$ cat config.mk
export PLATFORM = ihp-sg13g2
export DESIGN_NAME = load_store_unit
export DESIGN_NICKNAME = d
export VERILOG_FILES = /design/src/rtl/load_store_unit.sv
export SDC_FILE = /design/constraint.sdc
export NUM_CORES = 1
export LEC_CHECK = 0
export BUFFER_PORTS_ARGS = -buffer_cell sg13g2_buf_4
export CORE_ASPECT_RATIO = 0.6
export CORE_MARGIN = 18
export CORE_UTILIZATION = 25
export DETAILED_ROUTE_END_ITERATION = 16
export PLACE_DENSITY = 0.55
export REMOVE_ABC_BUFFERS = 1
export SLEW_MARGIN = 20
export SYNTH_ARGS = -nofsm -noshare
export SYNTH_HDL_FRONTEND = slang
export SYNTH_SLANG_ARGS = --single-unit
$ cat constraint.sdc
create_clock -name clk -period 3.15 [get_ports clk]
set_input_delay 0.4725 -clock clk [delete_from_list [all_inputs] [get_ports clk]]
set_output_delay 0.4725 -clock clk [all_outputs]
set_load 0.1 [all_outputs]
$ cat src/rtl/load_store_unit.sv
// Load/store unit: turns one pipeline request into one aligned memory access or a
// sequence of byte beats for misaligned half/word accesses, then pulses a response.
module load_store_unit #(
  parameter int unsigned XLEN = 32
) (
  input  logic            clk,
  input  logic            reset,
  input  logic            req_valid,
  output logic            req_ready,
  input  logic            req_we,
  input  logic [1:0]      req_size,
  input  logic            req_unsigned,
  input  logic [XLEN-1:0] req_addr,
  input  logic [XLEN-1:0] req_wdata,
  output logic            resp_valid,
  output logic [XLEN-1:0] resp_rdata,
  output logic            resp_error,
  output logic [XLEN-1:0] mem_address,
  output logic [XLEN-1:0] mem_write_data,
  output logic            mem_read,
  output logic            mem_write,
  output logic            mem_unsigned_load,
  output logic [1:0]      mem_size,
  input  logic [XLEN-1:0] mem_read_data
);

  localparam int unsigned BYTE_W = 8;
  localparam int unsigned HALF_W = 16;
  localparam logic [1:0]  SZ_BYTE = 2'b00;
  localparam logic [1:0]  SZ_HALF = 2'b01;
  localparam logic [1:0]  SZ_WORD = 2'b10;
  localparam logic [1:0]  SZ_ILL  = 2'b11;

  typedef enum logic [1:0] {IDLE, ACCESS, RESP} state_t;

  state_t          state;
  logic [1:0]      beat;
  logic [1:0]      last_beat;
  logic            we_q;
  logic [1:0]      size_q;
  logic            uns_q;
  logic [XLEN-1:0] wdata_q;
  logic [XLEN-1:0] asm_q;

  logic            req_aligned;
  logic [1:0]      req_last;
  logic [1:0]      beat_nxt;
  logic [XLEN-1:0] asm_next;
  logic [XLEN-1:0] split_result;
  logic [XLEN-1:0] load_result;
  logic [XLEN-1:0] next_beat_wdata;

  // Request decode and split-load assembly including the byte arriving this cycle
  always_comb begin
    req_aligned = (req_size == SZ_BYTE)
               || ((req_size == SZ_HALF) && !req_addr[0])
               || ((req_size == SZ_WORD) && (req_addr[1:0] == 2'b00));
    if (req_aligned)             req_last = 2'd0;
    else if (req_size == SZ_HALF) req_last = 2'd1;
    else                          req_last = 2'd3;

    beat_nxt = 2'(beat + 2'd1);
    next_beat_wdata = XLEN'(wdata_q[{beat_nxt, 3'b000} +: BYTE_W]);

    asm_next = asm_q;
    asm_next[{beat, 3'b000} +: BYTE_W] = mem_read_data[BYTE_W-1:0];

    if (size_q == SZ_HALF) begin
      if (uns_q) split_result = XLEN'(asm_next[HALF_W-1:0]);
      else       split_result = {{(XLEN-HALF_W){asm_next[HALF_W-1]}}, asm_next[HALF_W-1:0]};
    end else begin
      split_result = asm_next;
    end

    // A single-beat access is already extended by the memory
    load_result = (last_beat != 2'd0) ? split_result : mem_read_data;
  end

  always_ff @(posedge clk or negedge reset) begin
    if (!reset) begin
      state             <= IDLE;
      beat              <= 2'd0;
      last_beat         <= 2'd0;
      we_q              <= 1'b0;
      size_q            <= SZ_BYTE;
      uns_q             <= 1'b0;
      wdata_q           <= '0;
      asm_q             <= '0;
      req_ready         <= 1'b1;
      resp_valid        <= 1'b0;
      resp_error        <= 1'b0;
      resp_rdata        <= '0;
      mem_address       <= '0;
      mem_write_data    <= '0;
      mem_read          <= 1'b0;
      mem_write         <= 1'b0;
      mem_unsigned_load <= 1'b0;
      mem_size          <= SZ_BYTE;
    end else begin
      resp_valid <= 1'b0;
      resp_error <= 1'b0;
      case (state)
        IDLE: begin
          if (req_valid) begin
            req_ready <= 1'b0;
            we_q      <= req_we;
            size_q    <= req_size;
            uns_q     <= req_unsigned;
            wdata_q   <= req_wdata;
            asm_q     <= '0;
            beat      <= 2'd0;
            last_beat <= req_last;
            if (req_size == SZ_ILL) begin
              state      <= RESP;
              resp_valid <= 1'b1;
              resp_error <= 1'b1;
              resp_rdata <= '0;
            end else begin
              state             <= ACCESS;
              mem_address       <= req_addr;
              mem_read          <= !req_we;
              mem_write         <= req_we;
              mem_size          <= req_aligned ? req_size : SZ_BYTE;
              mem_unsigned_load <= req_aligned ? req_unsigned : 1'b1;
              mem_write_data    <= req_aligned ? req_wdata : XLEN'(req_wdata[BYTE_W-1:0]);
            end
          end
        end
        ACCESS: begin
          asm_q <= asm_next;
          if (beat == last_beat) begin
            state             <= RESP;
            resp_valid        <= 1'b1;
            resp_rdata        <= we_q ? '0 : load_result;
            mem_read          <= 1'b0;
            mem_write         <= 1'b0;
            mem_unsigned_load <= 1'b0;
          end else begin
            beat           <= beat_nxt;
            mem_address    <= mem_address + XLEN'(1);
            mem_write_data <= next_beat_wdata;
          end
        end
        RESP: begin
          state     <= IDLE;
          req_ready <= 1'b1;
        end
        default: begin
          state     <= IDLE;
          req_ready <= 1'b1;
        end
      endcase
    end
  end

endmodule
==> results of run 1 <==
==> power groups by stage <==
stage / clock network (W) / logic, W / registers [W]
after global placement: 0 / 0.00493 / 0.00487
after global routing: 0.00330 / 0.00524 / 0.00495
after CTS: 0.00320 / 0.00496 / 0.00486
after floorplan: 0 / 0.00159 / 0.00664
after detailed placement: 0 / 0.00495 / 0.00488
final: 0.00316 / 0.00491 / 0.00485
==> area by class of cell <==
type	instances	area, sq um
clock buffer	49	2220
clock inverter	14	76.2
fill	4007	41800
inverter	92	515
multi-input combinational	533	6030
sequential	178	8720
timing repair buffer	302	3690
==> stage by stage <==
stage	utilization, %	power, W	area [sq um]	setup WS (ns)	std cells
detailed placement	30.0	0.00983	19000	1.02	1105
finish	33.7	0.0129	21300	1.27	1168
floorplan	-	0.00823	15300	0.120	803
global placement	30.0	0.00979	19000	1.08	1105
global route	33.7	0.0135	21300	1.10	1168
CTS	33.7	0.0130	21300	1.30	1168
==> path summary, 6_finish.rpt <==
check	from	endpoint	slack, ns	cells after the start
max	state[1]	mem_write_data[26]	1.27	8
min	size_q[1]	size_q[1]	0.28	2
max reg2reg	state[1]	mem_write_data[26]	1.27	8
min reg2reg	size_q[1]	size_q[1]	0.28	2
max in group asynchronous	reset	mem_address[17]	1.90	4
min in group asynchronous	reset	resp_rdata[8]	0.57	2
==> sequential cells by signal, indices dropped and copies added (netlist names), 2 cells and up <==
register and flops:
last_beat 2, mem_size 2, state 2, mem_write_data 32, mem_address 32, wdata_q 32
size_q 2, asm_q 32, beat 2, resp_rdata 32
==> logic make-up (layout without fill, tap and decap cells) <==
| logic type | after synthesis | in the layout | share of synthesized area [%] |
|---|---|---|---|
| xor+xnor | 2 | 2 | 0.180 |
| mux | 92 | 92 | 11.3 |
| compound gates | 223 | 223 | 14.0 |
| flops | 178 | 178 | 54.1 |
| simple gates | 216 | 216 | 11.9 |
| buf+inv | 177 | 457 | 8.47 |
==> routing by layer <==
layer   wire length (um)  vias up  share of wire (%)
Metal5                 0        -                  0
Metal4               231        0               0.57
Metal3             18100       74                 45
Metal2             21900     3327                 54
Metal1                 -     3789                  -
==> worst reg2reg max path, stage by stage, from the launching register on <==
cell and delay, ns:
dfrbpq_1 0.17, buf_1 0.15, inv_1 0.10, nand4_1 0.36, nor2_1 0.39, buf_1 0.25, buf_1 0.20, a22oi_1 0.10
inv_1 0.04
==> placed cells by master (no fill, tap or decap), types with 16 or more instances in the layout <==
cell	instances
buf_4	206
dfrbpq_1	178
inv_1	104
buf_1	93
mux2_1	84
o21ai_1	81
a22oi_1	69
nor2_1	56
buf_16	49
a21oi_1	48
nand2_1	46
nand3_1	27
nor4_1	17
a21o_1	16
==> run_results.csv, run 1 <==
group,metric,value,unit
die,die_h,233,um
power_and_ir_drop,irDropWorstVdd,14500,uV
cts,holdBufCountCts,0,
detailed_routing,post_drt_wl_per_cell,34.5,um
detailed_routing,ant_nets,0,
power_and_ir_drop,p_seq_share,37.5,%
die,start_util,25.5,%
cts,tritoncts,"built",
placement,dp_hpwl,32.0,mm
yosys,yosys_most_used_dff,"dfrbpq_1",
cts,postCtsSetupRepairBufs,0,
sta,drv_slew,0,
global_route,gr-usage-metal4,0,%
sta,worst_pin_slew,0.471,ns
global_route,use_metal3,10.4,%
cts,clock-sinks,178,
run_status,outcome,"complete, but fails checks",
critical_path,critical_path.max_fanout,8,
critical_path,critPathTopFamily,"simple AND/OR/NAND/NOR gates",
global_route,antenna_found_initial,0,
yosys,syn_area,16100,sq um
die,num_rows,51,
global_route,grt.total_usage,6.22,%
cts,clockRootBuffer,"buf_16",
critical_path,worst_path_largest_cell_delay,0.39,ns
critical_path,cp_common_cell,"buf_1",
global_route,grt_pass1_wl,60.5,mm
yosys,synth_common_cells,"dfrbpq_1 (178), inv_1 (90), mux2_1 (84)",
critical_path,path_cells,"buf_1, inv_1, nand4_1, nor2_1, buf_1, buf_1, a22oi_1, inv_1",
sta,tns,0,ns
sta,finClkSkew,0.00540,ns
sta,finalSetupViolations,0,
hold_path,hold_path_class,"register to register",
cts,post_cts_resized,0,
yosys,synth_cell_types,36,
sta,holdWs,0.282,ns
detailed_routing,vias,7190,
power_and_ir_drop,p_int,0.00823,W
sta,fmax,0.532,GHz
finish,diodes,0,
sta,fin_crit_sh,59.7,%
global_route,grt_max_degree,17,
global_route,grt.overflow.total,0,
sta,drv_fanout,1,
power_and_ir_drop,cellLeakagePower,2790,nW
yosys,synthTopCellsByArea,"dfrbpq_1 (54%), mux2_1 (9.5%), a22oi_1 (4.6%)",
critical_path,end_kind,"register",
yosys,synth_top_area_share,54.1,%
sta,hold_viol_final,0,
yosys,ys_warn_count,1,
finish,nets,1259,
placement,place_congestion,0.496,
detailed_routing,dr.pass1.iters,4,
critical_path,crit_slowest_cell,"nor2_1",
placement,io_buffer_count,206,
yosys,yosys.area.top_type,"dfrbpq_1",
yosys,synth_seq_area_share,54.1,%
die,io_pins,207,
die,core_area,63100,sq um
critical_path,cp_num_buf_inv,5,
detailed_routing,drt-total-wl,40.2,mm
die,die_w,364,um
cts,cts-buffers-inserted,49,
cts,clk_pin_slew,0.02,ns
flow_run,max_cap_violations,0,
die,die_area,84600,sq um
finish,synthToLayoutAreaGrowth,31.9,%
cts,clockBufferDepth,3,
power_and_ir_drop,p_sw,0.00468,W
power_and_ir_drop,p_sw_share,36.3,%
yosys,synth_most_common_cell,"dfrbpq_1",
detailed_routing,drc,0,
yosys,avgSynthCellArea,18.2,sq um
cts,h-tree-depth,5,
sta,rsz0062_at_grt,"false",
power_and_ir_drop,p_clk_share,24.5,%
critical_path,arrival,2.06,ns
critical_path,required,3.32,ns
global_route,metal2_usage,14.9,%
sta,min_period,1.88,ns
sta,slew_headroom,81.2,%
cts,clk_latency,0.29,ns
critical_path,criticalPathCategory,"register to register",
power_and_ir_drop,comb_power_share,38.0,%
finish,layout-drive-gt1-share,22.9,%
power_and_ir_drop,power_per_cell_area,607,nW/um^2
detailed_routing,drt-vias-per-instance,6.16,
detailed_routing,drtIter0Drc,389,
die,num_tap_cells,0,
global_route,first_global_vias,7834,
run_status,violations,"fanout limit",
critical_path,worstSetupStartpointType,"register",
yosys,ys_seq_elements,178,
yosys,netlist_instances,888,
global_route,top_usage_layer,"Metal2",
No activity file was read; power rests on OpenSTA's default activity.
==> run 2, diff against run 1 <==
- ABC_AREA: default -> 1
- PLACE_DENSITY: 0.55 -> 0.56
- clock period: 3.15 -> 1.6 ns (I/O delays scaled with it)
==> run 2 against run 1 <==
  * The flow finishes with violations (fanout limit, setup timing)
  * Critical endpoint is now mem_address[31]
  * Register-to-register slack worse by 1.9 ns
  * Clock power is 97% higher
  * Utilization is 2.3 points higher
  * Cell count is 21% higher
  * Synthesized cell count is 12% higher
==> run_results.csv, run 2 <==
group,metric,value,unit
run_status,outcome,"complete, but fails checks",
run_status,violations,"fanout limit, setup timing",
sta,finalSetupViolations,24,
critical_path,arrival,2.46,ns
sta,finClkSkew,0.00555,ns
die,die_area,83600,sq um
finish,layout-drive-gt1-share,23.6,%
detailed_routing,metal4_length,683,um
detailed_routing,drt-total-wl,41.9,mm
die,die_h,231,um
cts,holdBufCountCts,0,
sta,fmax,0.439,GHz
sta,drv_slew,0,
placement,dp.cells,1319,
finish,instances_no_fill,1409,
detailed_routing,drtIter0Drc,358,
detailed_routing,vias,8081,
placement,place_congestion,0.509,
finish,synthToLayoutAreaGrowth,41.9,%
global_route,first_global_vias,8733,
sta,min_period,2.28,ns
sta,fin_crit_sh,142,%
sta,rsz0062_at_grt,"true",
cts,clockBufferDepth,3,
cts,clk_pin_slew,0.02,ns
yosys,netlist_instances,998,
yosys,yosys.area.top_type,"dfrbpq_1",
detailed_routing,ant_nets,0,
hold_path,hold_path_class,"primary input to register",
finish,diodes,0,
cts,tritoncts,"built",
global_route,grt_max_degree,17,
cts,clk_latency,0.29,ns
yosys,synth_seq_area_share,54.9,%
die,die_w,361,um
placement,io_buffer_count,206,
detailed_routing,drc,0,
finish,final_util,36.0,%
yosys,avgSynthCellArea,15.9,sq um
cts,cts-buffers-inserted,49,
detailed_routing,drt-vias-per-instance,5.74,
yosys,ys_warn_count,1,
sta,hold_viol_final,0,
sta,tns,-8.70,ns
sta,slew_headroom,85.5,%
sta,drv_fanout,1,
power_and_ir_drop,power_per_cell_area,1180,nW/um^2
global_route,antenna_found_initial,0,
detailed_routing,metal2Wirelength,21.0,mm
detailed_routing,dr.pass1.iters,4,
yosys,synthTopCellsByArea,"dfrbpq_1 (55%), o21ai_1 (10%), nand2_1 (5.2%)",
critical_path,critical_path.max_fanout,3,
yosys,synth_cell_types,29,
yosys,ys_seq_elements,178,
global_route,grt_pass1_wl,63.1,mm
yosys,synth_most_common_cell,"dfrbpq_1",
yosys,syn_area,15900,sq um
global_route,grt.overflow.total,0,
die,num_tap_cells,0,
yosys,yosys_most_used_dff,"dfrbpq_1",
detailed_routing,post_drt_wl_per_cell,29.7,um
global_route,grt.total_usage,6.53,%
critical_path,r2r_slack,-0.68,ns
finish,mostFrequentLayoutCell,"buf_4",
die,start_util,25.4,%
finish,nets,1500,
critical_path,end_kind,"register",
die,io_pins,207,
placement,placed_area,19900,sq um
die,num_rows,51,
cts,clock-sinks,178,
critical_path,required,1.78,ns
critical_path,worstSetupStartpointType,"register",
placement,dp_hpwl,33.2,mm
finish,stdcell_area,22500,sq um
die,core_area,62600,sq um
yosys,synth_common_cells,"dfrbpq_1 (178), o21ai_1 (176), inv_1 (139)",
cts,h-tree-depth,5,
flow_run,max_cap_violations,0,
power_and_ir_drop,irDropWorstVdd,11100,uV
cts,clockRootBuffer,"buf_16",
finish,final_cell_mix,"buf_4 (213), dfrbpq_1 (177), o21ai_1 (176)",
critical_path,criticalPathCategory,"register to register",
sta,layout_setup_ws,-0.678,ns
yosys,synth_top_area_share,54.9,%
detailed_routing,wl_metal3,20.2,mm
sta,worst_pin_slew,0.364,ns
power_and_ir_drop,cellLeakagePower,2670,nW
==> run 2: area by class of cell <==
cell class              count  area (sq um)
clock buffers              49          2220
inverters                 140           773
flip-flops and latches    178          8720
clock inverters            14          76.2
multi-input cells         614          5930
repair buffers            414          4820
fillers                  4020         40100
==> run 2: report_power, final <==
group          internal, W  total (W)  switching [W]
combinational      0.00339     0.0108        0.00741
sequential         0.00875    0.00949       0.000741
clock              0.00446    0.00621        0.00175
==> run 2: per-layer routing <==
| layer | share of wire [%] | vias to the layer above | track usage [%] |
|---|---|---|---|
| Metal1 | - | 4272 | - |
| Metal3 | 48 | 95 | 11.7 |
| Metal5 | 0 | - | 0 |
| Metal4 | 1.6 | 0 | 0.198 |
| Metal2 | 50 | 3714 | 14.5 |
==> run 2: path summary, 6_finish.rpt <==
check / from / to / depth (start not counted)
setup / recovery: mem_address[0] / mem_address[31] / 19
hold / removal: req_we / mem_read / 2
setup reg to reg: mem_address[0] / mem_address[31] / 19
hold reg to reg: resp_rdata[13] / resp_rdata[13] / 2
max in group asynchronous: reset / asm_q[6] / 3
min in group asynchronous: reset / mem_address[6] / 2
==> run 2: through the flow <==
stage | power [W] | hold slack, ns | setup WS (ns)
final | 0.0265 | 0.117 | -0.678
after global routing | 0.0277 | 0.0858 | -0.946
after CTS | 0.0266 | 0.0518 | -0.588
after detailed placement | 0.0202 | 0.283 | -0.592
after global placement | 0.0201 | 0.280 | -0.530
after floorplan | 0.0163 | 0.269 | -2.45
==> run 2: worst max-delay path, stage by stage (launching register included) <==
cell      delay, ns
dfrbpq_2       0.19
nand2_2        0.06
buf_4          0.08
nor3_2         0.08
nand4_1        0.11
buf_2          0.11
nor3_2         0.11
nand4_1        0.19
nor3_2         0.12
nand4_1        0.16
nor3_2         0.13
nand4_1        0.16
nor3_2         0.11
nand3_1        0.14
nor3_2         0.15
nand2_2        0.07
nand2_2        0.03
nand3_1        0.07
nand2_1        0.06
nand2_2        0.04
==> run 2: kinds of logic (layout without fill, tap and decap cells) <==
group                     after synthesis  in the layout  share of synthesized area (%)
AOI/OAI and AO/OA                     318            318                           19.2
buffers and inverters                 206            617                           8.28
muxes                                  30             30                           3.43
DFF                                   178            178                           54.9
xor gates and xnor gates               13             13                           1.19
and+or+nand+nor                       253            253                           13.0
==> run 2: what timing repair did <==
item                       in CTS  in global routing
setup buffers                  24                  8
gates resized for setup         8                 22
pin swaps                       1                  7
setup endpoints to repair      16                 61
